Note: the PDK is modified. The flow below ran on ASAP7 with modified .lib files, in which the cells' delays, pin capacitances and power were randomly rescaled. The results are therefore not those of the original ASAP7. The other PDK files (.lef, .gds, wire RC) are unchanged.

$ cat config.mk
export PLATFORM = asap7
export DESIGN_NAME = ex_hazard_ctrl_flat
export DESIGN_NICKNAME = d
export VERILOG_FILES = /design/src/rtl/ex_hazard_ctrl_if.sv /design/src/rtl/ex_hazard_ctrl.sv /design/src/flat_wrapper.sv
export SDC_FILE = /design/constraint.sdc
export NUM_CORES = 1
export LEC_CHECK = 0
export BUFFER_PORTS_ARGS = -buffer_cell BUFx2_ASAP7_75t_R
export CAP_MARGIN = 0
export CORE_AREA = 1 1 6.5 6.7
export CORNER = TC
export DETAILED_ROUTE_END_ITERATION = 7
export DIE_AREA = 0 0 7.5 7.7
export GPL_TIMING_DRIVEN = 0
export PLACE_DENSITY = 0.7
export SYNTH_ARGS = -nofsm -noshare
export SYNTH_HDL_FRONTEND = slang
export SYNTH_SLANG_ARGS = --single-unit
export TC_NLDM_LIB_FILES = /design/modified/asap7sc7p5t_AO_RVT_TT_nldm_211120.lib /design/modified/asap7sc7p5t_INVBUF_RVT_TT_nldm_220122.lib /design/modified/asap7sc7p5t_OA_RVT_TT_nldm_211120.lib /design/modified/asap7sc7p5t_SIMPLE_RVT_TT_nldm_211120.lib /design/modified/asap7sc7p5t_SEQ_RVT_TT_nldm_220123.lib
$ cat constraint.sdc
# times in ps, capacitances in fF
create_clock -name clk -period 184 [get_ports clk]
set_input_delay 27.6 -clock clk [delete_from_list [all_inputs] [get_ports clk]]
set_output_delay 27.6 -clock clk [all_outputs]
set_load 3 [all_outputs]
$ cat src/rtl/ex_hazard_ctrl_if.sv
// Hazard-control bundle between the EX-stage datapath (master) and ex_hazard_ctrl (slave).
interface ex_hazard_ctrl_if;
  logic [4:0] Rs1_D, Rs2_D, Rs1_E, Rs2_E, Rd_E, Rd_M, Rd_W;
  logic       RegWrite_M, RegWrite_W, ResultSrcLd_E, PCSrc_E, MCStart_E;
  logic [1:0] ForwardA_E, ForwardB_E;
  logic       Stall_F, Stall_D, Stall_E, Flush_D, Flush_E, Bubble_M, Busy_E;

  modport master (
    output Rs1_D, Rs2_D, Rs1_E, Rs2_E, Rd_E, Rd_M, Rd_W,
           RegWrite_M, RegWrite_W, ResultSrcLd_E, PCSrc_E, MCStart_E,
    input  ForwardA_E, ForwardB_E, Stall_F, Stall_D, Stall_E,
           Flush_D, Flush_E, Bubble_M, Busy_E
  );

  modport slave (
    input  Rs1_D, Rs2_D, Rs1_E, Rs2_E, Rd_E, Rd_M, Rd_W,
           RegWrite_M, RegWrite_W, ResultSrcLd_E, PCSrc_E, MCStart_E,
    output ForwardA_E, ForwardB_E, Stall_F, Stall_D, Stall_E,
           Flush_D, Flush_E, Bubble_M, Busy_E
  );
endinterface

$ cat src/rtl/ex_hazard_ctrl.sv
// EX-stage hazard control: operand forwarding, load-use stall, branch flush and
// a counter FSM that holds EX for multi-cycle ops while bubbling MEM.
module ex_fwd_sel (
  input  logic [4:0] rs_i,
  input  logic [4:0] rd_m_i,
  input  logic       regwrite_m_i,
  input  logic [4:0] rd_w_i,
  input  logic       regwrite_w_i,
  output logic [1:0] fwd_o
);
  // MEM is younger than WB, so its value wins; x0 is hardwired and never forwarded.
  always_comb begin
    fwd_o = 2'b00;
    if (regwrite_m_i && rd_m_i != 5'd0 && rd_m_i == rs_i)      fwd_o = 2'b10;
    else if (regwrite_w_i && rd_w_i != 5'd0 && rd_w_i == rs_i) fwd_o = 2'b01;
  end
endmodule

module ex_hazard_ctrl #(
  parameter int MC_LATENCY = 4,
  parameter int CNT_W      = 4
) (
  input logic           clk,
  input logic           rst_n,
  ex_hazard_ctrl_if.slave hz
);
  localparam int NUM_OPS = 2;
  localparam bit MC_EN   = (MC_LATENCY > 1);
  localparam logic [CNT_W-1:0] CNT_LOAD = CNT_W'((MC_LATENCY > 1) ? MC_LATENCY - 2 : 0);

  typedef enum logic {IDLE, BUSY} state_e;

  state_e             state_q, state_d;
  logic [CNT_W-1:0]   cnt_q, cnt_d;
  logic               mc_stall, lw_stall;

  logic [NUM_OPS-1:0][4:0] rs_e;
  logic [NUM_OPS-1:0][1:0] fwd;

  assign rs_e = {hz.Rs2_E, hz.Rs1_E};

  for (genvar g = 0; g < NUM_OPS; g++) begin : g_fwd
    ex_fwd_sel u_fwd (
      .rs_i         (rs_e[g]),
      .rd_m_i       (hz.Rd_M),
      .regwrite_m_i (hz.RegWrite_M),
      .rd_w_i       (hz.Rd_W),
      .regwrite_w_i (hz.RegWrite_W),
      .fwd_o        (fwd[g])
    );
  end

  assign lw_stall = hz.ResultSrcLd_E && (hz.Rd_E != 5'd0) &&
                    ((hz.Rd_E == hz.Rs1_D) || (hz.Rd_E == hz.Rs2_D));

  always_ff @(posedge clk or negedge rst_n) begin
    if (!rst_n) begin
      state_q <= IDLE;
      cnt_q   <= '0;
    end else begin
      state_q <= state_d;
      cnt_q   <= cnt_d;
    end
  end

  // The start cycle stalls combinationally, so BUSY only needs MC_LATENCY-2 more stall cycles.
  always_comb begin
    state_d  = state_q;
    cnt_d    = cnt_q;
    mc_stall = 1'b0;
    case (state_q)
      IDLE: begin
        if (MC_EN && hz.MCStart_E && !hz.PCSrc_E) begin
          mc_stall = 1'b1;
          cnt_d    = CNT_LOAD;
          state_d  = BUSY;
        end
      end
      BUSY: begin
        if (cnt_q != '0) begin
          mc_stall = 1'b1;
          cnt_d    = cnt_q - CNT_W'(1);
        end else begin
          state_d  = IDLE;
        end
      end
      default: state_d = IDLE;
    endcase
  end

  // Every output, forwarding included, is held low while reset is asserted.
  always_comb begin
    hz.ForwardA_E = 2'b00;
    hz.ForwardB_E = 2'b00;
    hz.Stall_F    = 1'b0;
    hz.Stall_D    = 1'b0;
    hz.Stall_E    = 1'b0;
    hz.Flush_D    = 1'b0;
    hz.Flush_E    = 1'b0;
    hz.Bubble_M   = 1'b0;
    hz.Busy_E     = 1'b0;
    if (rst_n) begin
      hz.ForwardA_E = fwd[0];
      hz.ForwardB_E = fwd[1];
      hz.Busy_E     = (state_q == BUSY);
      if (mc_stall) begin
        hz.Stall_F  = 1'b1;
        hz.Stall_D  = 1'b1;
        hz.Stall_E  = 1'b1;
        hz.Bubble_M = 1'b1;
      end else if (hz.PCSrc_E) begin
        hz.Flush_D  = 1'b1;
        hz.Flush_E  = 1'b1;
      end else if (lw_stall) begin
        hz.Stall_F  = 1'b1;
        hz.Stall_D  = 1'b1;
        hz.Flush_E  = 1'b1;
      end
    end
  end
endmodule

$ cat src/flat_wrapper.sv
// flat-port wrapper written by rule: the top's interface ports become plain ports
module ex_hazard_ctrl_flat 
#(
  parameter int MC_LATENCY = 4,
  parameter int CNT_W      = 4
)
  (clk, rst_n, hz_Rs1_D, hz_Rs2_D, hz_Rs1_E, hz_Rs2_E, hz_Rd_E, hz_Rd_M, hz_Rd_W, hz_RegWrite_M, hz_RegWrite_W, hz_ResultSrcLd_E, hz_PCSrc_E, hz_MCStart_E, hz_ForwardA_E, hz_ForwardB_E, hz_Stall_F, hz_Stall_D, hz_Stall_E, hz_Flush_D, hz_Flush_E, hz_Bubble_M, hz_Busy_E);
  ex_hazard_ctrl_if hz_i ();
  input logic clk;
  input logic rst_n;
  input wire logic [$bits(hz_i.Rs1_D)-1:0] hz_Rs1_D;
  input wire logic [$bits(hz_i.Rs2_D)-1:0] hz_Rs2_D;
  input wire logic [$bits(hz_i.Rs1_E)-1:0] hz_Rs1_E;
  input wire logic [$bits(hz_i.Rs2_E)-1:0] hz_Rs2_E;
  input wire logic [$bits(hz_i.Rd_E)-1:0] hz_Rd_E;
  input wire logic [$bits(hz_i.Rd_M)-1:0] hz_Rd_M;
  input wire logic [$bits(hz_i.Rd_W)-1:0] hz_Rd_W;
  input wire logic [$bits(hz_i.RegWrite_M)-1:0] hz_RegWrite_M;
  input wire logic [$bits(hz_i.RegWrite_W)-1:0] hz_RegWrite_W;
  input wire logic [$bits(hz_i.ResultSrcLd_E)-1:0] hz_ResultSrcLd_E;
  input wire logic [$bits(hz_i.PCSrc_E)-1:0] hz_PCSrc_E;
  input wire logic [$bits(hz_i.MCStart_E)-1:0] hz_MCStart_E;
  output wire logic [$bits(hz_i.ForwardA_E)-1:0] hz_ForwardA_E;
  output wire logic [$bits(hz_i.ForwardB_E)-1:0] hz_ForwardB_E;
  output wire logic [$bits(hz_i.Stall_F)-1:0] hz_Stall_F;
  output wire logic [$bits(hz_i.Stall_D)-1:0] hz_Stall_D;
  output wire logic [$bits(hz_i.Stall_E)-1:0] hz_Stall_E;
  output wire logic [$bits(hz_i.Flush_D)-1:0] hz_Flush_D;
  output wire logic [$bits(hz_i.Flush_E)-1:0] hz_Flush_E;
  output wire logic [$bits(hz_i.Bubble_M)-1:0] hz_Bubble_M;
  output wire logic [$bits(hz_i.Busy_E)-1:0] hz_Busy_E;
  assign hz_i.Rs1_D = hz_Rs1_D;
  assign hz_i.Rs2_D = hz_Rs2_D;
  assign hz_i.Rs1_E = hz_Rs1_E;
  assign hz_i.Rs2_E = hz_Rs2_E;
  assign hz_i.Rd_E = hz_Rd_E;
  assign hz_i.Rd_M = hz_Rd_M;
  assign hz_i.Rd_W = hz_Rd_W;
  assign hz_i.RegWrite_M = hz_RegWrite_M;
  assign hz_i.RegWrite_W = hz_RegWrite_W;
  assign hz_i.ResultSrcLd_E = hz_ResultSrcLd_E;
  assign hz_i.PCSrc_E = hz_PCSrc_E;
  assign hz_i.MCStart_E = hz_MCStart_E;
  assign hz_ForwardA_E = hz_i.ForwardA_E;
  assign hz_ForwardB_E = hz_i.ForwardB_E;
  assign hz_Stall_F = hz_i.Stall_F;
  assign hz_Stall_D = hz_i.Stall_D;
  assign hz_Stall_E = hz_i.Stall_E;
  assign hz_Flush_D = hz_i.Flush_D;
  assign hz_Flush_E = hz_i.Flush_E;
  assign hz_Bubble_M = hz_i.Bubble_M;
  assign hz_Busy_E = hz_i.Busy_E;
  ex_hazard_ctrl #(.MC_LATENCY(MC_LATENCY), .CNT_W(CNT_W)) u_core (.clk(clk), .rst_n(rst_n), .hz(hz_i));
endmodule
$ cat asap7_excerpts/config.mk
# Some lines of asap7/config.mk
# The design's config.mk overrides what is set with ?=.
export DONT_USE_CELLS          = *x1p*_ASAP7* *xp*_ASAP7*
export DONT_USE_CELLS          += SDF* ICG*
export PLACE_DENSITY ?= 0.60
export MIN_ROUTING_LAYER       ?= M2
export MIN_CLK_ROUTING_LAYER   ?= M4
export MAX_ROUTING_LAYER       ?= M7
$ cat asap7_excerpts/tech.lef
# Some lines of asap7/lef/asap7_tech_1x_201209.lef
LAYER M2
  TYPE ROUTING ;
  DIRECTION HORIZONTAL ;
  WIDTH 0.018 ;
  PITCH 0.045 0.036 ;
END M2
LAYER M3
  TYPE ROUTING ;
  DIRECTION VERTICAL ;
  PITCH 0.036 ;
  WIDTH 0.018 ;
END M3
LAYER M4
  TYPE ROUTING ;
  DIRECTION HORIZONTAL ;
  PITCH 0.048 ;
  WIDTH 0.024 ;
END M4
LAYER M5
  TYPE ROUTING ;
  DIRECTION VERTICAL ;
  PITCH 0.048 ;
  WIDTH 0.024 ;
END M5
LAYER M6
  TYPE ROUTING ;
  DIRECTION HORIZONTAL ;
  PITCH 0.064 ;
  WIDTH 0.032 ;
END M6
LAYER M7
  TYPE ROUTING ;
  DIRECTION VERTICAL ;
  PITCH 0.064 ;
  WIDTH 0.032 ;
  TYPE ROUTING ;
  DIRECTION VERTICAL ;
END M7
# Some lines of asap7/lef/asap7sc7p5t_28_R_1x_220121a.lef
SITE asap7sc7p5t
  CLASS CORE ;
  SIZE 0.054 BY 0.270 ;
END asap7sc7p5t
$ cat asap7_excerpts/setRC.tcl
# Some lines of asap7/setRC.tcl
# kohm/um and fF/um, for estimates until the routed wires are extracted.
set_layer_rc -layer M2 -resistance 4.62311E-02 -capacitance 1.84542E-01
set_layer_rc -layer M3 -resistance 3.63251E-02 -capacitance 1.53955E-01
set_layer_rc -layer M4 -resistance 2.03083E-02 -capacitance 1.89434E-01
set_layer_rc -layer M5 -resistance 1.93005E-02 -capacitance 1.71593E-01
set_layer_rc -layer M6 -resistance 1.18619E-02 -capacitance 1.76146E-01
set_layer_rc -layer M7 -resistance 1.25311E-02 -capacitance 1.47030E-01
set_wire_rc -signal -resistance 3.23151E-02 -capacitance 1.73323E-01
set_wire_rc -clock -resistance 5.13971E-02 -capacitance 1.44549E-01
$ cat asap7_excerpts/modified/cells.lib
/* modified .lib (not the original values) */
/* Excerpt of the modified library that the flow read. Cells: for some kinds of gate, the type with
   the most instances after synthesis (run 1). Some cells of the worst setup path after synthesis
   (run 1) are included. Delay tables are given for some arcs of that path, cut to the rows and
   columns near its slews and loads. Of an arc's conditions, only those that set its delay on the
   path are kept. The other tables are samples, cut to their first index points. All files have the
   units and conditions of the first. Other cells, attributes and tables are omitted. */
/* /design/modified/asap7sc7p5t_AO_RVT_TT_nldm_211120.lib (modified) */
library (asap7sc7p5t_AO_RVT_TT_nldm_211120) {
  delay_model : table_lookup;
  capacitive_load_unit (1,ff);
  leakage_power_unit : "1pW";
  time_unit : "1ps";
  voltage_unit : "1V";
  nom_voltage : 0.7;
  lu_table_template (delay_template_7x7_x1) {
    variable_1 : input_net_transition;
    variable_2 : total_output_net_capacitance;
  }
  cell (AO32x1_ASAP7_75t_R) {
    area : 0.11664;
    pin (Y) {
      direction : output;
      function : "(A1 * A2 * A3) + (B1 * B2)";
      timing () {
        related_pin : "B1";
        timing_sense : positive_unate;
        timing_type : combinational;
        when : "(A1 * A2 * !A3 * B2)";
        cell_fall (delay_template_7x7_x1) {
          index_1 ("5, 10");
          index_2 ("2.88, 5.76");
          values ( \
            "18.2633, 23.2036", \
            "18.9617, 23.8667" \
          );
        }
      }
    }
    pin (A1) {
      direction : input;
      capacitance : 0.763646;
      rise_capacitance : 0.757737;
      fall_capacitance : 0.763646;
    }
    pin (A2) {
      direction : input;
      capacitance : 0.633645;
      rise_capacitance : 0.633645;
      fall_capacitance : 0.628037;
    }
    pin (A3) {
      direction : input;
      capacitance : 0.707297;
      rise_capacitance : 0.707297;
      fall_capacitance : 0.700798;
    }
    pin (B1) {
      direction : input;
      capacitance : 0.673438;
      rise_capacitance : 0.673438;
      fall_capacitance : 0.673416;
    }
    pin (B2) {
      direction : input;
      capacitance : 0.609722;
      rise_capacitance : 0.609722;
      fall_capacitance : 0.60112;
    }
  }
  cell (AOI22x1_ASAP7_75t_R) {
    area : 0.1458;
    leakage_power () {
      value : 77.5905;
    }
    pin (Y) {
      direction : output;
      function : "(!A1 * !B1) + (!A1 * !B2) + (!A2 * !B1) + (!A2 * !B2)";
    }
    pin (A1) {
      direction : input;
      capacitance : 1.6283;
      rise_capacitance : 1.6283;
      fall_capacitance : 1.60161;
    }
    pin (A2) {
      direction : input;
      capacitance : 1.83231;
      rise_capacitance : 1.83222;
      fall_capacitance : 1.83231;
    }
    pin (B1) {
      direction : input;
      capacitance : 1.48573;
      rise_capacitance : 1.48573;
      fall_capacitance : 1.4843;
    }
    pin (B2) {
      direction : input;
      capacitance : 1.70445;
      rise_capacitance : 1.68316;
      fall_capacitance : 1.70445;
    }
  }
}
/* /design/modified/asap7sc7p5t_INVBUF_RVT_TT_nldm_220122.lib (modified) */
library (asap7sc7p5t_INVBUF_RVT_TT_nldm_211120) {
  lu_table_template (delay_template_7x7_x1) {
    variable_1 : input_net_transition;
    variable_2 : total_output_net_capacitance;
  }
  cell (BUFx2_ASAP7_75t_R) {
    area : 0.0729;
    leakage_power () {
      value : 60.0274;
    }
    pin (Y) {
      direction : output;
      function : "A";
      timing () {
        related_pin : "A";
        timing_sense : positive_unate;
        timing_type : combinational;
        cell_fall (delay_template_7x7_x1) {
          index_1 ("10, 20, 40");
          index_2 ("2.88, 5.76, 11.52");
          values ( \
            "15.0961, 18.5173, 24.8084", \
            "17.4324, 20.8101, 27.1675", \
            "21.724, 25.1587, 31.4752" \
          );
        }
      }
    }
    pin (A) {
      direction : input;
      capacitance : 0.796076;
      rise_capacitance : 0.796076;
      fall_capacitance : 0.796003;
    }
  }
  cell (INVx1_ASAP7_75t_R) {
    area : 0.04374;
    leakage_power () {
      value : 27.1142;
    }
    pin (Y) {
      direction : output;
      function : "!A";
    }
    pin (A) {
      direction : input;
      capacitance : 0.725316;
      rise_capacitance : 0.725316;
      fall_capacitance : 0.724987;
    }
  }
  cell (INVx4_ASAP7_75t_R) {
    area : 0.08748;
    pin (Y) {
      direction : output;
      function : "!A";
      timing () {
        related_pin : "A";
        timing_sense : negative_unate;
        timing_type : combinational;
        cell_fall (delay_template_7x7_x1) {
          index_1 ("20, 40");
          index_2 ("2.88, 5.76, 11.52");
          values ( \
            "6.97494, 9.40399, 13.1427", \
            "9.13507, 12.5316, 17.5617" \
          );
        }
      }
    }
    pin (A) {
      direction : input;
      capacitance : 2.73365;
      rise_capacitance : 2.73324;
      fall_capacitance : 2.73365;
    }
  }
}
/* /design/modified/asap7sc7p5t_OA_RVT_TT_nldm_211120.lib (modified) */
library (asap7sc7p5t_OA_RVT_TT_nldm_211120) {
  lu_table_template (delay_template_7x7_x1) {
    variable_1 : input_net_transition;
    variable_2 : total_output_net_capacitance;
  }
  cell (OA21x2_ASAP7_75t_R) {
    area : 0.10206;
    leakage_power () {
      value : 104.915;
    }
    pin (Y) {
      direction : output;
      function : "(A1 * B) + (A2 * B)";
    }
    pin (A1) {
      direction : input;
      capacitance : 0.682261;
      rise_capacitance : 0.672988;
      fall_capacitance : 0.682261;
    }
    pin (A2) {
      direction : input;
      capacitance : 0.719416;
      rise_capacitance : 0.718227;
      fall_capacitance : 0.719416;
    }
    pin (B) {
      direction : input;
      capacitance : 0.704364;
      rise_capacitance : 0.704364;
      fall_capacitance : 0.695087;
    }
  }
  cell (OA22x2_ASAP7_75t_R) {
    area : 0.1458;
    pin (Y) {
      direction : output;
      function : "(A1 * B1) + (A1 * B2) + (A2 * B1) + (A2 * B2)";
      timing () {
        related_pin : "A2";
        timing_sense : positive_unate;
        timing_type : combinational;
        when : "(!A1 * B1 * !B2)";
        cell_rise (delay_template_7x7_x1) {
          index_1 ("5, 10, 20, 40");
          index_2 ("5.76, 11.52");
          values ( \
            "22.4163, 30.7692", \
            "23.5518, 31.9134", \
            "25.7143, 34.0769", \
            "29.7611, 38.1171" \
          );
        }
      }
    }
    pin (A1) {
      direction : input;
      capacitance : 0.673099;
      rise_capacitance : 0.66491;
      fall_capacitance : 0.673099;
    }
    pin (A2) {
      direction : input;
      capacitance : 0.720611;
      rise_capacitance : 0.720611;
      fall_capacitance : 0.719891;
    }
    pin (B1) {
      direction : input;
      capacitance : 0.615187;
      rise_capacitance : 0.615089;
      fall_capacitance : 0.615187;
    }
    pin (B2) {
      direction : input;
      capacitance : 0.682231;
      rise_capacitance : 0.682231;
      fall_capacitance : 0.673869;
    }
  }
}
/* /design/modified/asap7sc7p5t_SIMPLE_RVT_TT_nldm_211120.lib (modified) */
library (asap7sc7p5t_SIMPLE_RVT_TT_nldm_211120) {
  lu_table_template (delay_template_7x7_x1) {
    variable_1 : input_net_transition;
    variable_2 : total_output_net_capacitance;
  }
  power_lut_template (power_template_7x7_x1) {
    variable_1 : input_transition_time;
    variable_2 : total_output_net_capacitance;
  }
  cell (AND4x1_ASAP7_75t_R) {
    area : 0.10206;
    pin (Y) {
      direction : output;
      function : "(A * B * C * D)";
      timing () {
        related_pin : "C";
        timing_sense : positive_unate;
        timing_type : combinational;
        cell_rise (delay_template_7x7_x1) {
          index_1 ("10, 20, 40");
          index_2 ("0.72, 1.44");
          values ( \
            "23.8177, 27.0955", \
            "25.2586, 28.5344", \
            "27.8988, 31.2054" \
          );
        }
      }
    }
    pin (A) {
      direction : input;
      capacitance : 0.630297;
      rise_capacitance : 0.629071;
      fall_capacitance : 0.630297;
    }
    pin (B) {
      direction : input;
      capacitance : 0.585672;
      rise_capacitance : 0.585672;
      fall_capacitance : 0.573639;
    }
    pin (C) {
      direction : input;
      capacitance : 0.582262;
      rise_capacitance : 0.582262;
      fall_capacitance : 0.568255;
    }
    pin (D) {
      direction : input;
      capacitance : 0.601846;
      rise_capacitance : 0.601846;
      fall_capacitance : 0.58809;
    }
  }
  cell (AND5x1_ASAP7_75t_R) {
    area : 0.11664;
    leakage_power () {
      value : 39.4844;
    }
    pin (Y) {
      direction : output;
      function : "(A * B * C * D * E)";
    }
    pin (A) {
      direction : input;
      capacitance : 0.546381;
      rise_capacitance : 0.544356;
      fall_capacitance : 0.546381;
    }
    pin (B) {
      direction : input;
      capacitance : 0.495722;
      rise_capacitance : 0.495722;
      fall_capacitance : 0.484399;
    }
    pin (C) {
      direction : input;
      capacitance : 0.494738;
      rise_capacitance : 0.494738;
      fall_capacitance : 0.482179;
    }
    pin (D) {
      direction : input;
      capacitance : 0.496263;
      rise_capacitance : 0.496263;
      fall_capacitance : 0.482583;
    }
    pin (E) {
      direction : input;
      capacitance : 0.535325;
      rise_capacitance : 0.535325;
      fall_capacitance : 0.520582;
    }
  }
  cell (NAND2x1_ASAP7_75t_R) {
    area : 0.08748;
    leakage_power () {
      value : 63.8648;
    }
    pin (Y) {
      direction : output;
      function : "(!A) + (!B)";
      timing () {
        related_pin : "A";
        timing_sense : negative_unate;
        timing_type : combinational;
        cell_rise (delay_template_7x7_x1) {
          index_1 ("5, 10");
          index_2 ("0.72, 1.44");
          values ( \
            "8.40545, 10.8065", \
            "9.79493, 12.2747" \
          );
        }
      }
    }
    pin (A) {
      direction : input;
      capacitance : 1.14861;
      rise_capacitance : 1.14861;
      fall_capacitance : 1.10661;
    }
    pin (B) {
      direction : input;
      capacitance : 1.14878;
      rise_capacitance : 1.14706;
      fall_capacitance : 1.14878;
    }
  }
  cell (NOR3x1_ASAP7_75t_R) {
    area : 0.16038;
    leakage_power () {
      value : 45.9061;
    }
    pin (Y) {
      direction : output;
      function : "(!A * !B * !C)";
      timing () {
        related_pin : "A";
        timing_sense : negative_unate;
        timing_type : combinational;
        cell_rise (delay_template_7x7_x1) {
          index_1 ("5, 10, 20");
          index_2 ("0.72, 1.44");
          values ( \
            "4.49004, 5.95404", \
            "5.14995, 6.65454", \
            "6.32438, 8.05467" \
          );
        }
      }
    }
    pin (A) {
      direction : input;
      capacitance : 1.78954;
      rise_capacitance : 1.78954;
      fall_capacitance : 1.78535;
    }
    pin (B) {
      direction : input;
      capacitance : 1.73837;
      rise_capacitance : 1.66868;
      fall_capacitance : 1.73837;
    }
    pin (C) {
      direction : input;
      capacitance : 1.67987;
      rise_capacitance : 1.60283;
      fall_capacitance : 1.67987;
    }
  }
  cell (OR5x1_ASAP7_75t_R) {
    area : 0.11664;
    leakage_power () {
      value : 31.4971;
    }
    pin (Y) {
      direction : output;
      function : "(A) + (B) + (C) + (D) + (E)";
      timing () {
        related_pin : "A";
        timing_sense : positive_unate;
        timing_type : combinational;
        cell_rise (delay_template_7x7_x1) {
          index_1 ("5, 10, 20");
          index_2 ("0.72, 1.44");
          values ( \
            "14.2255, 17.0091", \
            "15.7147, 18.4762", \
            "18.5609, 21.3019" \
          );
        }
      }
      internal_power () {
        related_pin : "E";
        rise_power (power_template_7x7_x1) {
          index_1 ("5, 10, 20");
          index_2 ("0.72, 1.44, 2.88");
          values ( \
            "0.0748492, 0.0778118, 0.0810145", \
            "0.073441, 0.0762837, 0.0795009", \
            "0.0704251, 0.0724925, 0.0744237" \
          );
        }
      }
    }
    pin (A) {
      direction : input;
      capacitance : 0.707826;
      rise_capacitance : 0.707826;
      fall_capacitance : 0.705957;
    }
    pin (B) {
      direction : input;
      capacitance : 0.643444;
      rise_capacitance : 0.627674;
      fall_capacitance : 0.643444;
    }
    pin (C) {
      direction : input;
      capacitance : 0.641168;
      rise_capacitance : 0.624946;
      fall_capacitance : 0.641168;
    }
    pin (D) {
      direction : input;
      capacitance : 0.642031;
      rise_capacitance : 0.626146;
      fall_capacitance : 0.642031;
    }
    pin (E) {
      direction : input;
      capacitance : 0.693143;
      rise_capacitance : 0.676107;
      fall_capacitance : 0.693143;
    }
  }
  cell (TIEHIx1_ASAP7_75t_R) {
    area : 0.04374;
    leakage_power () {
      value : 0.605015;
    }
    pin (H) {
      direction : output;
      function : "1";
    }
  }
  cell (XOR2x2_ASAP7_75t_R) {
    area : 0.16038;
    leakage_power () {
      value : 174.685;
    }
    pin (Y) {
      direction : output;
      function : "(A * !B) + (!A * B)";
      timing () {
        related_pin : "A";
        timing_sense : positive_unate;
        timing_type : combinational;
        when : "!B";
        cell_rise (delay_template_7x7_x1) {
          index_1 ("5, 10");
          index_2 ("1.44, 2.88");
          values ( \
            "11.1987, 13.098", \
            "11.7851, 13.6831" \
          );
        }
      }
      internal_power () {
        related_pin : "B";
        when : "!A";
        rise_power (power_template_7x7_x1) {
          index_1 ("5, 10");
          index_2 ("1.44, 2.88, 5.76");
          values ( \
            "0.192117, 0.198125, 0.205806", \
            "0.189398, 0.195738, 0.203525" \
          );
        }
      }
    }
    pin (A) {
      direction : input;
      capacitance : 1.4273;
      rise_capacitance : 1.30068;
      fall_capacitance : 1.4273;
    }
    pin (B) {
      direction : input;
      capacitance : 1.50665;
      rise_capacitance : 1.50665;
      fall_capacitance : 1.49472;
    }
  }
}
/* /design/modified/asap7sc7p5t_SEQ_RVT_TT_nldm_220123.lib (modified) */
library (asap7sc7p5t_SEQ_RVT_TT_nldm_220123) {
  lu_table_template (delay_template_7x7) {
    variable_1 : input_net_transition;
    variable_2 : total_output_net_capacitance;
  }
  power_lut_template (passive_power_template_7x1) {
    variable_1 : input_transition_time;
  }
  cell (DFFASRHQNx1_ASAP7_75t_R) {
    area : 0.37908;
    leakage_power () {
      value : 216.416;
    }
    pin (QN) {
      direction : output;
      function : "IQN";
      timing () {
        related_pin : "CLK";
        timing_sense : non_unate;
        timing_type : rising_edge;
        cell_rise (delay_template_7x7) {
          index_1 ("5, 10");
          index_2 ("1.44, 2.88, 5.76");
          values ( \
            "37.2719, 42.9011, 52.2117", \
            "38.4091, 44.0421, 53.3533" \
          );
        }
      }
    }
    pin (CLK) {
      direction : input;
      capacitance : 0.486044;
      rise_capacitance : 0.486044;
      fall_capacitance : 0.484151;
      internal_power () {
        when : "(!D * !RESETN * !SETN * !QN)";
        rise_power (passive_power_template_7x1) {
          index_1 ("5, 10");
          values ( \
            "0.144188, 0.142618" \
          );
        }
      }
    }
    pin (D) {
      direction : input;
      capacitance : 0.589763;
      rise_capacitance : 0.589763;
      fall_capacitance : 0.586693;
    }
    pin (RESETN) {
      direction : input;
      capacitance : 0.776779;
      rise_capacitance : 0.776779;
      fall_capacitance : 0.77419;
    }
    pin (SETN) {
      direction : input;
      capacitance : 1.13342;
      rise_capacitance : 1.1311;
      fall_capacitance : 1.13342;
    }
    ff (IQN,IQNN) {
      clear : "!SETN";
      clocked_on : "CLK";
      next_state : "!D";
      preset : "!RESETN";
    }
  }
}
Results with the modified .lib:
; Use of the excerpt's cells after synthesis (run 1)
[synth_cells_by_type]
columns = cell_type, count, total_area_um2
row1 = XOR2x2, 16, 2.566
row2 = DFFASRHQNx1, 5, 1.895
row3 = OR5x1, 5, 0.583
row4 = OA21x2, 5, 0.510
row5 = NAND2x1, 5, 0.437
row6 = INVx1, 4, 0.175
row7 = AND5x1, 3, 0.350
row8 = AND4x1, 2, 0.204
row9 = BUFx2, 2, 0.146
row10 = NOR3x1, 1, 0.160
row11 = AOI22x1, 1, 0.146
row12 = OA22x2, 1, 0.146
row13 = AO32x1, 1, 0.117
row14 = INVx4, 1, 0.087
row15 = TIEHIx1, 1, 0.044
row16 = types not in the excerpt (10), 28, 3.835
row17 = all cells, 81, 11.402

; Cell delays on the worst setup path before layout (run 1)
; Ideal clock, no wire load.
[synth_launch]
kind = register to output
launch_clk_at_ps = 0.0
[synth_path_arcs]
columns = cell_type, pins, edge_in_out, input_slew_ps, fanout, output_load_fF, arc_delay_ps
row1 = DFFASRHQNx1, CLK to QN, rise to rise, 0.0, 4, 4.27, 46.3
row2 = AND4x1, C to Y, rise to rise, 33.6, 2, 1.43, 30.3
row3 = OA22x2, A2 to Y, rise to rise, 16.7, 5, 6.91, 26.7
row4 = INVx4, A to Y, rise to fall, 25.1, 4, 2.51, 7.2
row5 = AO32x1, B1 to Y, fall to fall, 7.5, 2, 3.80, 20.2
row6 = BUFx2, A to Y, fall to fall, 15.5, 1, 3.00, 16.5
[synth_path_end]
arrival_time_ps = 147.1
required_time_ps = 156.4
path_slack_ps = 9.3

Results with the modified .lib:
==> Flow_metrics.wiki, run 1 <==
{| class="wikitable"
! Metric !! Value
|-
| Delay of the slowest cell on the worst path || roughly 44 ps
|-
| Hold buffers post-CTS || 0
|-
| Post-route worst setup slack || -15.2 ps
|-
| Share of Yosys cell area claimed by the top area cell type || 0.225
|-
| Power share of the combinational group || 0.765
|-
| First-pass GRT wire length || around 450 um
|-
| Worst Path Max Fanout || 4
|-
| Finished layout cell area || 17.7 sq um
|-
| Starting Density || 0.387
|-
| GRT Residual Overflow || 0
|-
| Least-Margin Pin Slew || 40.0 ps
|-
| Top cells by area in the synthesized netlist || XOR2x2_ASAP7_75t_R (23%), XNOR2x2_ASAP7_75t_R (21%), DFFASRHQNx1_ASAP7_75t_R (17%)
|-
| Most used standard cell by instance count after synthesis || XOR2x2_ASAP7_75t_R
|-
| RSZ-0062 raised after global routing || yes
|-
| Netlist area before placement || 11.4 sq um
|-
| Post-synthesis cell count || 81
|-
| Timing-limited maximum frequency || roughly 5000 MHz
|-
| CTS H-tree depth || 1
|-
| Number of search-and-repair iterations in the first detailed-routing pass || 2
|-
| Clock Root Buffer || BUFx2_ASAP7_75t_R
|-
| Pwr Density || ~16000 mW/mm^2
|-
| Largest net degree at the start of global routing || 14
|-
| Clock latency of the later-clocked register in the worst-skew pair || 24 ps
|-
| Number of clock sinks seen by CTS || 5
|-
| Number of placement rows || 20
|-
| Layout Nets || 189
|-
| Main flop type after synthesis || DFFASRHQNx1_ASAP7_75t_R
|-
| Clk network pwr share || 0.094
|-
| Internal power || 0.142 mW
|-
| Register-to-Register Setup Slack || around 31 ps
|-
| Boundary pin count || 53
|-
| 1st-iter DRT viols || 16
|-
| Synthesis-stage register bit count || 5
|-
| Clock edge transition at the registers on the reported setup and hold paths || just under 9 ps
|-
| Largest vdd supply drop || 7.55 mV
|-
| Global Route Usage Sum || 0.0594
|-
| Final critical path time including I/O delays and setup || about 200 ps
|-
| Data arrival time of the critical path || 172 ps
|-
| Number of DRC violations after detailed routing || 0
|-
| Die area || around 58 sq um
|-
| Final wirelength || 280 um
|-
| Async set or reset register ratio after synthesis || 1.00
|-
| Type of element capturing the critical path || output port
|-
| Last weighted congestion value of the routability-driven placer || 0.523
|-
| Worst Setup Slack post-DPL || -2.72 ps
|-
| Maximum Capacitance Violations || 0
|-
| CTS buffer count || 3
|-
| Core area || 29.5 sq um
|-
| Count of port buffers added during placement || 52
|-
| Violations in the final reports || negative setup slack
|-
| Crit path required time || about 160 ps
|-
| Total inserted antenna cells || 0
|-
| Average wire per cell in the routed design || 1.51 um
|-
| Status || finished with violations
|-
| R2R Path Start || u_core.cnt_q[2]$_DFFE_PN0P_
|-
| Worst setup startpoint || u_core.cnt_q[2]$_DFFE_PN0P_
|-
| Cell area after placement || 16.5 sq um
|-
| Worst slew margin || 0.875
|-
| Yosys warnings || 1
|-
| Cell type with the largest total area after synthesis || XOR2x2_ASAP7_75t_R
|-
| Flop pwr share || 0.142
|-
| Die Y-Extent || 7.70 um
|-
| Fraction of layout cells with a size suffix above 1 || 0.740
|-
| Final slew viol count || 0
|-
| Final worst clock skew || 1.10 ps
|-
| Overall power consumption || 0.289 mW
|-
| Psw || 0.147 mW
|-
| Commonest cells in the netlist || XOR2x2_ASAP7_75t_R (16), XNOR2x2_ASAP7_75t_R (15)
|-
| Sequential area share after synthesis || 0.166
|-
| Worst path slowest cell || DFFASRHQNx1_ASAP7_75t_R
|-
| Post-route antenna net violation count || 0
|-
| Kind of critical path || flip-flop to output port
|-
| Deepest clock path buffer count || 2
|-
| Class of the tightest hold or removal check || primary input to async pin
|-
| Die extent in x || 7.50 um
|-
| Per-instance average area after synthesis || 0.141 sq um
|-
| Netlist cell types || 25
|-
| Detailed-placement wirelength estimate || 258 um
|-
| Total via count after detailed routing || 1007
|-
| Vias per cell || 5.41
|-
| Clock tree from TritonCTS || built
|-
| Leakage power figure || 7.87 nW
|-
| Area Growth Syn to Fin || 55.1%
|-
| Share of the cycle needed by the critical path after routing || 1.08
|-
| Vias in the first global route || 1123
|-
| Sort of element at the start of the critical path || flip-flop
|-
| List of cells traversed by the critical path || AND4x1, OA22x2, INVx4, AO32x1, BUFx3, BUFx6f
|-
| Count of final setup violators || 6
|-
| Sw frac || 0.508
|-
| Fin. Hold Viols || 0
|}
==> power by group through the flow <==
stage | clock network [mW] | logic [mW] | registers (mW)
finish | 0.0271 | 0.221 | 0.0409
floorplan | 0 | 0.133 | 0.0458
detailed placement | 0 | 0.178 | 0.0481
global placement | 0 | 0.176 | 0.0479
global route | 0.0288 | 0.230 | 0.0415
CTS | 0.0276 | 0.211 | 0.0438
==> cells by family after synthesis <==
family | Yosys count | share of synthesized area
other | 1 | 0.00384
AO/OA/AOI/OAI | 12 | 0.123
buffers and inverters | 7 | 0.0358
flip-flops | 5 | 0.166
XOR/XNOR | 31 | 0.436
AND/OR/NAND/NOR | 25 | 0.235
==> stage by stage <==
stage	instances	hold slack, ps	util	TNS [ps]
detailed placement	177	30.5	0.561	-4.92
finish	186	6.19	0.600	-51.6
global placement	177	30.8	0.561	-4.47
global route	186	6.44	0.600	-76.8
CTS	184	5.95	0.595	-92.4
floorplan	85	13.6	-	0
==> cells in the final DEF (no fill, tap or decap), types with 7 or more instances in the layout <==
master               count
BUFx3_ASAP7_75t_R        7
XNOR2x2_ASAP7_75t_R     15
BUFx2_ASAP7_75t_R       50
XOR2x2_ASAP7_75t_R      16
==> cell type report <==
type	count	area [sq um]
Tap cell	40	1.17
Multi-Input combinational cell	68	9.11
Clock buffer	3	0.219
Timing Repair Buffer	57	4.59
Clock inverter	1	0.0437
Buffer	2	0.175
Sequential cell	5	1.90
Inverter	5	0.262
Tie cell	5	0.219
Fill cell	186	11.8
==> critical path, delay by kind of cell, from the launching register on <==
kind,cells,cell delay (ps)
flip-flops,1,44
AO/OA/AOI/OAI,2,42
AND/OR/NAND/NOR,1,30
buffers and inverters,3,30
==> layer usage <==
layer  routed length, um  track usage
M2                    83       0.0929
M3                   127        0.122
M4                    36       0.0360
M5                    32       0.0422
M6                     0            0
M7                     0            0
==> timing repair <==
action | 4_1_cts | 5_1_grt
setup buffers | 3 | 2
gates resized for setup | 13 | 0
pin swaps | 4 | 2
endpoints found under the setup margin | 6 | 6
==> sequential cells by signal (all words and copies together), names as in the netlist <==
register        flops
u_core.state_q      1
u_core.cnt_q        4
==> worst paths after layout <==
kind / to / depth (start not counted)
max: hz_Stall_F / 6
min: u_core.cnt_q[0]$_DFFE_PN0P_ / 1
max reg2reg: u_core.cnt_q[2]$_DFFE_PN0P_ / 6
min reg2reg: u_core.cnt_q[1]$_DFFE_PN0P_ / 2
max in group asynchronous: u_core.cnt_q[2]$_DFFE_PN0P_ / 1
min in group clk: u_core.cnt_q[3]$_DFFE_PN0P_ / 3
Power figures use the tool's default switching activity.
==> inputs of run 2 (changes only) <==
Settings changed: CORE_AREA 1 1 6.5 6.7 to 1 1 6 7.2, DIE_AREA 0 0 7.5 7.7 to 0 0 7 8.2, PLACE_DENSITY 0.7 to 0.71.
Results with the modified .lib:
==> Flow_metrics.wiki, run 2 (synthesized netlist as in run 1, its figures left out) <==
{| class="wikitable"
! Metric !! Value
|-
| Register cell area after layout || 1.90 sq um (unchanged)
|-
| Maximum Capacitance Violations || 0 (unchanged)
|-
| Post-route worst setup slack || -9.88 ps (+5.34 ps)
|-
| Die extent in x || 7 um (-6.7%)
|-
| Flop pwr share || 0.119 (-0.023)
|-
| Total via count after detailed routing || 1014 (+0.70%)
|-
| Data arrival time of the critical path || 166 ps (-5 ps)
|-
| Layout Nets || 190 (+0.53%)
|-
| First-pass GRT wire length || 457 um (+2.5%)
|-
| Average wire per cell in the routed design || 1.48 um (-1.6%)
|-
| Commonest non-fill, non-tap cells in the layout || BUFx2_ASAP7_75t_R (50), XOR2x2_ASAP7_75t_R (16), XNOR2x2_ASAP7_75t_R (15), BUFx3_ASAP7_75t_R (8)
|-
| Die Y-Extent || 8.20 um (+6.5%)
|-
| Sort of element at the start of the critical path || flip-flop
|-
| Total inserted antenna cells || 0 (unchanged)
|-
| Vias in the first global route || 1099 (-2.1%)
|-
| Detailed-placement wirelength estimate || 253 um (-1.9%)
|-
| Kind of critical path || flip-flop to output port
|-
| Global routing usage on M2 || 0.106 (+0.0130)
|-
| Global Route Usage Sum || 0.0619 (+0.00246)
|-
| Vias per cell || 5.31 (-1.9%)
|-
| Final worst clock skew || 1.75 ps (+0.648 ps)
|-
| M4 usage in global routing || 0.0438 (+0.00772)
|-
| CTS buffer count || 3 (unchanged)
|-
| Internal power || 0.146 mW (+3.0%)
|-
| Fraction of layout cells with a size suffix above 1 || 0.741 (+0.00177)
|-
| Largest vdd supply drop || 10.3 mV (+36%)
|-
| Number of inserted filler cells in the final layout || 174 (-6.5%)
|-
| Psw || 0.150 mW (+2.6%)
|-
| Final wirelength || 283 um (+1.1%)
|-
| End of the worst register-to-register path || u_core.cnt_q[2]$_DFFE_PN0P_
|-
| Hold buffers post-CTS || 0 (unchanged)
|-
| Starting Density || 0.386 (-0.000761)
|-
| Global routing's busiest layer || M3
|-
| Number of search-and-repair iterations in the first detailed-routing pass || 2 (unchanged)
|-
| Timing-limited maximum frequency || 5160 MHz (+2.8%)
|-
| Die area || 57.4 sq um (-0.61%)
|-
| Number of DRC violations after detailed routing || 0 (unchanged)
|-
| Power share of the combinational group || 0.788 (+0.023)
|-
| Share of the cycle needed by the critical path after routing || 1.05 (-0.0290)
|-
| Biggest registers after layout || u_core.cnt_q: 4 flops, u_core.state_q: 1 flops
|-
| 1st-iter DRT viols || 12 (-4)
|-
| Last weighted congestion value of the routability-driven placer || 0.536 (+2.5%)
|-
| Total negative slack || -36.1 ps (+15.5 ps)
|-
| Boundary pin count || 53 (unchanged)
|-
| GRT Residual Overflow || 0 (unchanged)
|-
| Clock Root Buffer || BUFx2_ASAP7_75t_R
|-
| RSZ-0062 raised after global routing || yes
|-
| Worst slew margin || 0.883 (+0.00808)
|-
| Worst Path Max Fanout || 4 (unchanged)
|-
| CTS H-tree depth || 1 (unchanged)
|-
| Final slew viol count || 0 (unchanged)
|-
| Largest net degree at the start of global routing || 14 (unchanged)
|-
| Share of the core filled with cells in the final layout || 0.606 (+0.00573)
|-
| Pwr Density || 16600 mW/mm^2 (+1.7%)
|-
| Class of the tightest hold or removal check || primary input to async pin
|-
| Clk network pwr share || 0.093 (about the same)
|-
| Number of flip-flops in the largest register || 4 (unchanged)
|-
| R2R cell count || 6 (unchanged)
|-
| Least-Margin Pin Slew || 37.4 ps (-2.59 ps)
|-
| R2R Path Start || u_core.cnt_q[2]$_DFFE_PN0P_
|-
| Core area || 29.5 sq um (+0.20%)
|-
| Register-to-Register Setup Slack || 37 ps (+6 ps)
|-
| Count of port buffers added during placement || 52 (unchanged)
|-
| Clock tree from TritonCTS || built
|-
| Number of clock sinks seen by CTS || 5 (unchanged)
|-
| Status || finished with violations
|-
| Type of element capturing the critical path || output port
|-
| Crit path required time || 156 ps (about the same)
|-
| Clock edge transition at the registers on the reported setup and hold paths || 9 ps (about the same)
|-
| Biggest register || u_core.cnt_q
|-
| Commonest non-fill, non-tap cell in the layout || BUFx2_ASAP7_75t_R
|-
| Global routing M3 resource utilization || 0.121 (-0.000851)
|-
| Violations in the final reports || negative setup slack
|-
| Sw frac || 0.507 (-0.000973)
|-
| Post-route antenna net violation count || 0 (unchanged)
|-
| Deepest clock path buffer count || 2 (unchanged)
|-
| Count of final setup violators || 5 (-1)
|-
| Fin. Hold Viols || 0 (unchanged)
|-
| Number of placement rows || 22 (+10%)
|-
| Area Growth Syn to Fin || 56.9%
|-
| Multi-input gate area in the final layout || 9.11 sq um (unchanged)
|-
| Final critical path time including I/O delays and setup || 194 ps (-5.34 ps)
|-
| Clock latency of the later-clocked register in the worst-skew pair || 24 ps (about the same)
|-
| Leakage power figure || 7.90 nW (+0.42%)
|}
run 2: cell count changes in the layout (fill, tap and decap cells not counted):
cell and delta:
BUFx3_ASAP7_75t_R +1
run 2: worst max-delay path by stage:
stage                                           start         end  slack [ps]  cells past startpoint
after floorplan           u_core.cnt_q[1]$_DFFE_PN0P_  hz_Stall_F           9                      5
after global placement    u_core.cnt_q[1]$_DFFE_PN0P_  hz_Stall_F          -2                      6
after detailed placement  u_core.cnt_q[0]$_DFFE_PN0P_  hz_Stall_F          -2                      6
after CTS                 u_core.cnt_q[2]$_DFFE_PN0P_  hz_Stall_F         -10                      6
after global routing      u_core.cnt_q[2]$_DFFE_PN0P_  hz_Stall_F         -15                      6
final                     u_core.cnt_q[2]$_DFFE_PN0P_  hz_Stall_F         -10                      6
run 2: routing by layer:
layer	part of all wire	wire, um
M3	0.47	133
M5	0.099	28
M7	0	0
M2	0.31	87
M6	0	0
M4	0.12	34
run 2: worst max-delay path: stages, from the launching register on:
cell and delay, ps:
DFFASRHQNx1_ASAP7_75t_R 41, AND4x1_ASAP7_75t_R 28, OA22x2_ASAP7_75t_R 25, INVx4_ASAP7_75t_R 7, AO32x1_ASAP7_75t_R 17, BUFx3_ASAP7_75t_R 12
BUFx6f_ASAP7_75t_R 11
run 2: layout make-up:
| cell class | instances | area share |
|---|---|---|
| Tap cell | 44 | 0.0717 |
| Timing Repair Buffer | 59 | 0.267 |
| Tie cell | 5 | 0.0122 |
| Clock buffer | 3 | 0.0122 |
| Buffer | 1 | 0.00489 |
| Clock inverter | 1 | 0.00244 |
| Sequential cell | 5 | 0.106 |
| Inverter | 5 | 0.0147 |
| Multi-Input combinational cell | 68 | 0.509 |
run 2: timing repair:
item / 4_1_cts / 5_1_grt
cloned: 0 / 0
setup endpoints to repair: 6 / 6
pin swaps: 4 / 3
gates resized for setup: 8 / 4
setup buffers: 6 / 1
run 2: through the flow:
stage	worst slack [ps]	hold WS (ps)	cell area, sq um	cells	power, mW
final	-9.88	5.66	17.9	191	0.297
after floorplan	9.25	13.6	11.6	85	0.179
after CTS	-9.87	5.65	17.6	190	0.286
after global placement	-2.03	30.6	16.7	181	0.224
after detailed placement	-2.41	30.8	16.7	181	0.227
after global routing	-15.5	5.45	17.9	191	0.309
run 2: power by group through the flow:
stage,Sequential (mW),Clock (mW),Combinational [mW]
floorplan,0.0458,0,0.133
global placement,0.0471,0,0.177
global route,0.0360,0.0297,0.243
detailed placement,0.0475,0,0.180
CTS,0.0347,0.0283,0.224
finish,0.0352,0.0276,0.234
==> inputs of run 3 (changes only) <==
Settings changed: ABC_AREA set to 1, CORE_AREA 1 1 6 7.2 to 1 1 6.6 7.9, DIE_AREA 0 0 7 8.2 to 0 0 7.6 8.9, PLACE_DENSITY 0.71 to 0.68.
Results with the modified .lib:
==> Flow_metrics.wiki, run 3 <==
{| class="wikitable"
! Metric !! Value
|-
| DR WL M4 || 36 um (+5.9%)
|-
| Count of port buffers added during placement || 52 (unchanged)
|-
| Kind of critical path || flip-flop to output port
|-
| Total inserted antenna cells || 0 (unchanged)
|-
| Number of clock sinks seen by CTS || 5 (unchanged)
|-
| Data arrival time of the critical path || 150 ps (-16 ps)
|-
| Main flop type after synthesis || DFFASRHQNx1_ASAP7_75t_R
|-
| Class of the tightest hold or removal check || primary input to async pin
|-
| Per-instance average area after synthesis || 0.128 sq um (-8.9%)
|-
| Cell type with the largest total area after synthesis || XOR2x2_ASAP7_75t_R
|-
| Number of search-and-repair iterations in the first detailed-routing pass || 1 (-1)
|-
| GRT Residual Overflow || 0 (unchanged)
|-
| Die Y-Extent || 8.90 um (+8.5%)
|-
| Largest net degree at the start of global routing || 11 (-3)
|-
| Clock tree from TritonCTS || built
|-
| RSZ-0062 raised after global routing || no
|-
| Number of inserted filler cells in the final layout || 219 (+26%)
|-
| Clock latency of the later-clocked register in the worst-skew pair || 24 ps (about the same)
|-
| Global Route Usage Sum || 0.0575 (-0.00435)
|-
| Core area || 37.5 sq um (+27%)
|-
| Layout Nets || 224 (+18%)
|-
| Least-Margin Pin Slew || 45.3 ps (+7.89 ps)
|-
| Final slew viol count || 0 (unchanged)
|-
| Detailed-placement wirelength estimate || 272 um (+7.6%)
|-
| Leakage power figure || 8.53 nW (+7.9%)
|-
| Top cells by area in the synthesized netlist || XOR2x2_ASAP7_75t_R (23%), DFFASRHQNx1_ASAP7_75t_R (13%), NOR2x1_ASAP7_75t_R (11%)
|-
| Die extent in x || 7.60 um (+8.6%)
|-
| Fraction of layout cells with a size suffix above 1 || 0.586 (-0.156)
|-
| Sequential area share after synthesis || 0.131 (-0.0355)
|-
| Type of element capturing the critical path || output port
|-
| Final-layout worst hold slack || 4.39 ps (-1.26 ps)
|-
| Post-synthesis cell count || 113 (+40%)
|-
| Netlist area before placement || 14.5 sq um (+27%)
|-
| Final critical path time including I/O delays and setup || 178 ps (-15.9 ps)
|-
| Count of final setup violators || 0 (-5)
|-
| Clock Root Buffer || BUFx2_ASAP7_75t_R
|-
| Async set or reset register ratio after synthesis || 1.00 (unchanged)
|-
| Total negative slack || 0 ps (+36.1 ps)
|-
| Biggest register || u_core.cnt_q
|-
| Share of Yosys cell area claimed by the top area cell type || 0.232 (+0.00733)
|-
| Number of placement rows || 25 (+14%)
|-
| Register cell area after layout || 1.90 sq um (unchanged)
|-
| Timing-limited maximum frequency || 5620 MHz (+8.9%)
|-
| Pwr Density || 15400 mW/mm^2 (-7.1%)
|-
| Maximum Capacitance Violations || 0 (unchanged)
|-
| Die area || 67.6 sq um (+18%)
|-
| Commonest cells in the netlist || XOR2x2_ASAP7_75t_R (21), NOR2x1_ASAP7_75t_R (19), INVx1_ASAP7_75t_R (11)
|-
| Yosys warnings || 1 (unchanged)
|-
| Number of DRC violations after detailed routing || 0 (unchanged)
|-
| Final wirelength || 303 um (+7.1%)
|-
| Average wire per cell in the routed design || 1.31 um (-11%)
|-
| Cell area after placement || 19.9 sq um (+20%)
|-
| Vias per cell || 4.90 (-7.8%)
|-
| Most used standard cell by instance count after synthesis || XOR2x2_ASAP7_75t_R
|-
| Commonest non-fill, non-tap cells in the layout || BUFx2_ASAP7_75t_R (55), XOR2x2_ASAP7_75t_R (21), NOR2x1_ASAP7_75t_R (19), INVx1_ASAP7_75t_R (11), BUFx3_ASAP7_75t_R (10)
|-
| CTS buffer count || 3 (unchanged)
|-
| Share of the cycle needed by the critical path after routing || 0.968 (-0.0862)
|-
| Post-route worst setup slack || 5.97 ps (+15.9 ps)
|-
| 1st-iter DRT viols || 0 (-12)
|-
| Area Growth Syn to Fin || 44.4%
|-
| Register-to-Register Setup Slack || 49 ps (+12 ps)
|-
| Final worst clock skew || 1.04 ps (-0.704 ps)
|-
| Share of the core filled with cells in the final layout || 0.557 (-0.0489)
|-
| Last weighted congestion value of the routability-driven placer || 0.523 (-2.4%)
|-
| First-pass GRT wire length || 510 um (+12%)
|-
| Worst Path Max Fanout || 2 (-2)
|-
| Fin. Hold Viols || 0 (unchanged)
|-
| Starting Density || 0.386 (about the same)
|-
| Multi-input gate area in the final layout || 11.6 sq um (+28%)
|-
| Sort of element at the start of the critical path || flip-flop
|-
| Worst Setup Slack post-DPL || 1.44 ps (+3.85 ps)
|-
| Post-route antenna net violation count || 0 (unchanged)
|-
| Crit path required time || 156 ps (about the same)
|-
| Biggest registers after layout || u_core.cnt_q: 4 flops, u_core.state_q: 1 flops
|-
| Clock edge transition at the registers on the reported setup and hold paths || 9 ps (about the same)
|-
| Largest vdd supply drop || 6.53 mV (-36%)
|-
| M3 Wirelength || 133 um (unchanged)
|-
| Boundary pin count || 53 (unchanged)
|-
| Netlist cell types || 23 (-8.0%)
|-
| Wire length on M2 || 112 um (+29%)
|-
| Total via count after detailed routing || 1131 (+12%)
|-
| Hold buffers post-CTS || 0 (unchanged)
|-
| Number of flip-flops in the largest register || 4 (unchanged)
|-
| Finished layout cell area || 20.9 sq um (+17%)
|-
| Worst slew margin || 0.858 (-0.0246)
|-
| CTS H-tree depth || 1 (unchanged)
|-
| Commonest non-fill, non-tap cell in the layout || BUFx2_ASAP7_75t_R
|-
| Synthesis-stage register bit count || 5 (unchanged)
|-
| Status || completed
|-
| Vias in the first global route || 1244 (+13%)
|-
| Deepest clock path buffer count || 2 (unchanged)
|}
==> run 3: report_power, final <==
part	internal [mW]	switching (mW)
registers	0.0245	0.00967
logic	0.0981	0.162
clock network	0.0116	0.0166
==> run 3: path summary, 6_finish.rpt <==
check | from | endpoint | cells past startpoint
setup / recovery | u_core.cnt_q[2]$_DFFE_PN0P_ | hz_Flush_D | 7
hold / removal | rst_n | u_core.cnt_q[2]$_DFFE_PN0P_ | 1
setup reg to reg | u_core.cnt_q[2]$_DFFE_PN0P_ | u_core.cnt_q[3]$_DFFE_PN0P_ | 5
hold reg to reg | u_core.cnt_q[0]$_DFFE_PN0P_ | u_core.cnt_q[0]$_DFFE_PN0P_ | 2
max in group asynchronous | rst_n | u_core.cnt_q[3]$_DFFE_PN0P_ | 1
min in group clk | hz_MCStart_E | u_core.state_q$_DFF_PN0_ | 4
==> run 3: stage by stage <==
stage / power, mW / std cells
2_1_floorplan: 0.213 / 117
3_3_place_gp: 0.260 / 219
3_5_place_dp: 0.263 / 219
4_1_cts: 0.314 / 229
5_1_grt: 0.336 / 231
6_report: 0.323 / 231
==> run 3: final cells by class <==
type	instances	share of cell area
clock inverter	1	0.00209
inverter	14	0.0376
buffer	1	0.00348
multi-input combinational	91	0.556
clock buffer	3	0.0105
timing repair buffer	61	0.220
tap	50	0.0697
sequential	5	0.0906
tie	5	0.0105
==> run 3: layer usage <==
layer	share of wire	up-vias	global-route usage
M1	-	487	-
M2	0.37	554	0.113
M3	0.44	72	0.109
M4	0.12	18	0.0317
M5	0.066	0	0.0287
M6	0	0	0
M7	0	-	0
==> run 3: kinds of logic after synthesis <==
kind of cell	share of synthesized area
buffers and inverters	0.0634
other	0.00302
flip-flops	0.131
AO/OA/AOI/OAI	0.125
XOR/XNOR	0.332
AND/OR/NAND/NOR	0.346
==> run 3: worst max-delay path: stages, from the launching register on <==
cell,delay [ps]
DFFASRHQNx1_ASAP7_75t_R,42
AND3x4_ASAP7_75t_R,26
AOI21x1_ASAP7_75t_R,8
BUFx3_ASAP7_75t_R,13
NOR3x1_ASAP7_75t_R,6
INVx2_ASAP7_75t_R,9
NOR2x1_ASAP7_75t_R,5
BUFx2_ASAP7_75t_R,15
==> run 3: what timing repair did <==
| action | in CTS | in global routing |
|---|---|---|
| setup buffers | 6 | 3 |
| endpoints found under the setup margin | 6 | 3 |
| resized for setup | 1 | 1 |
| pin swaps | 3 | 1 |
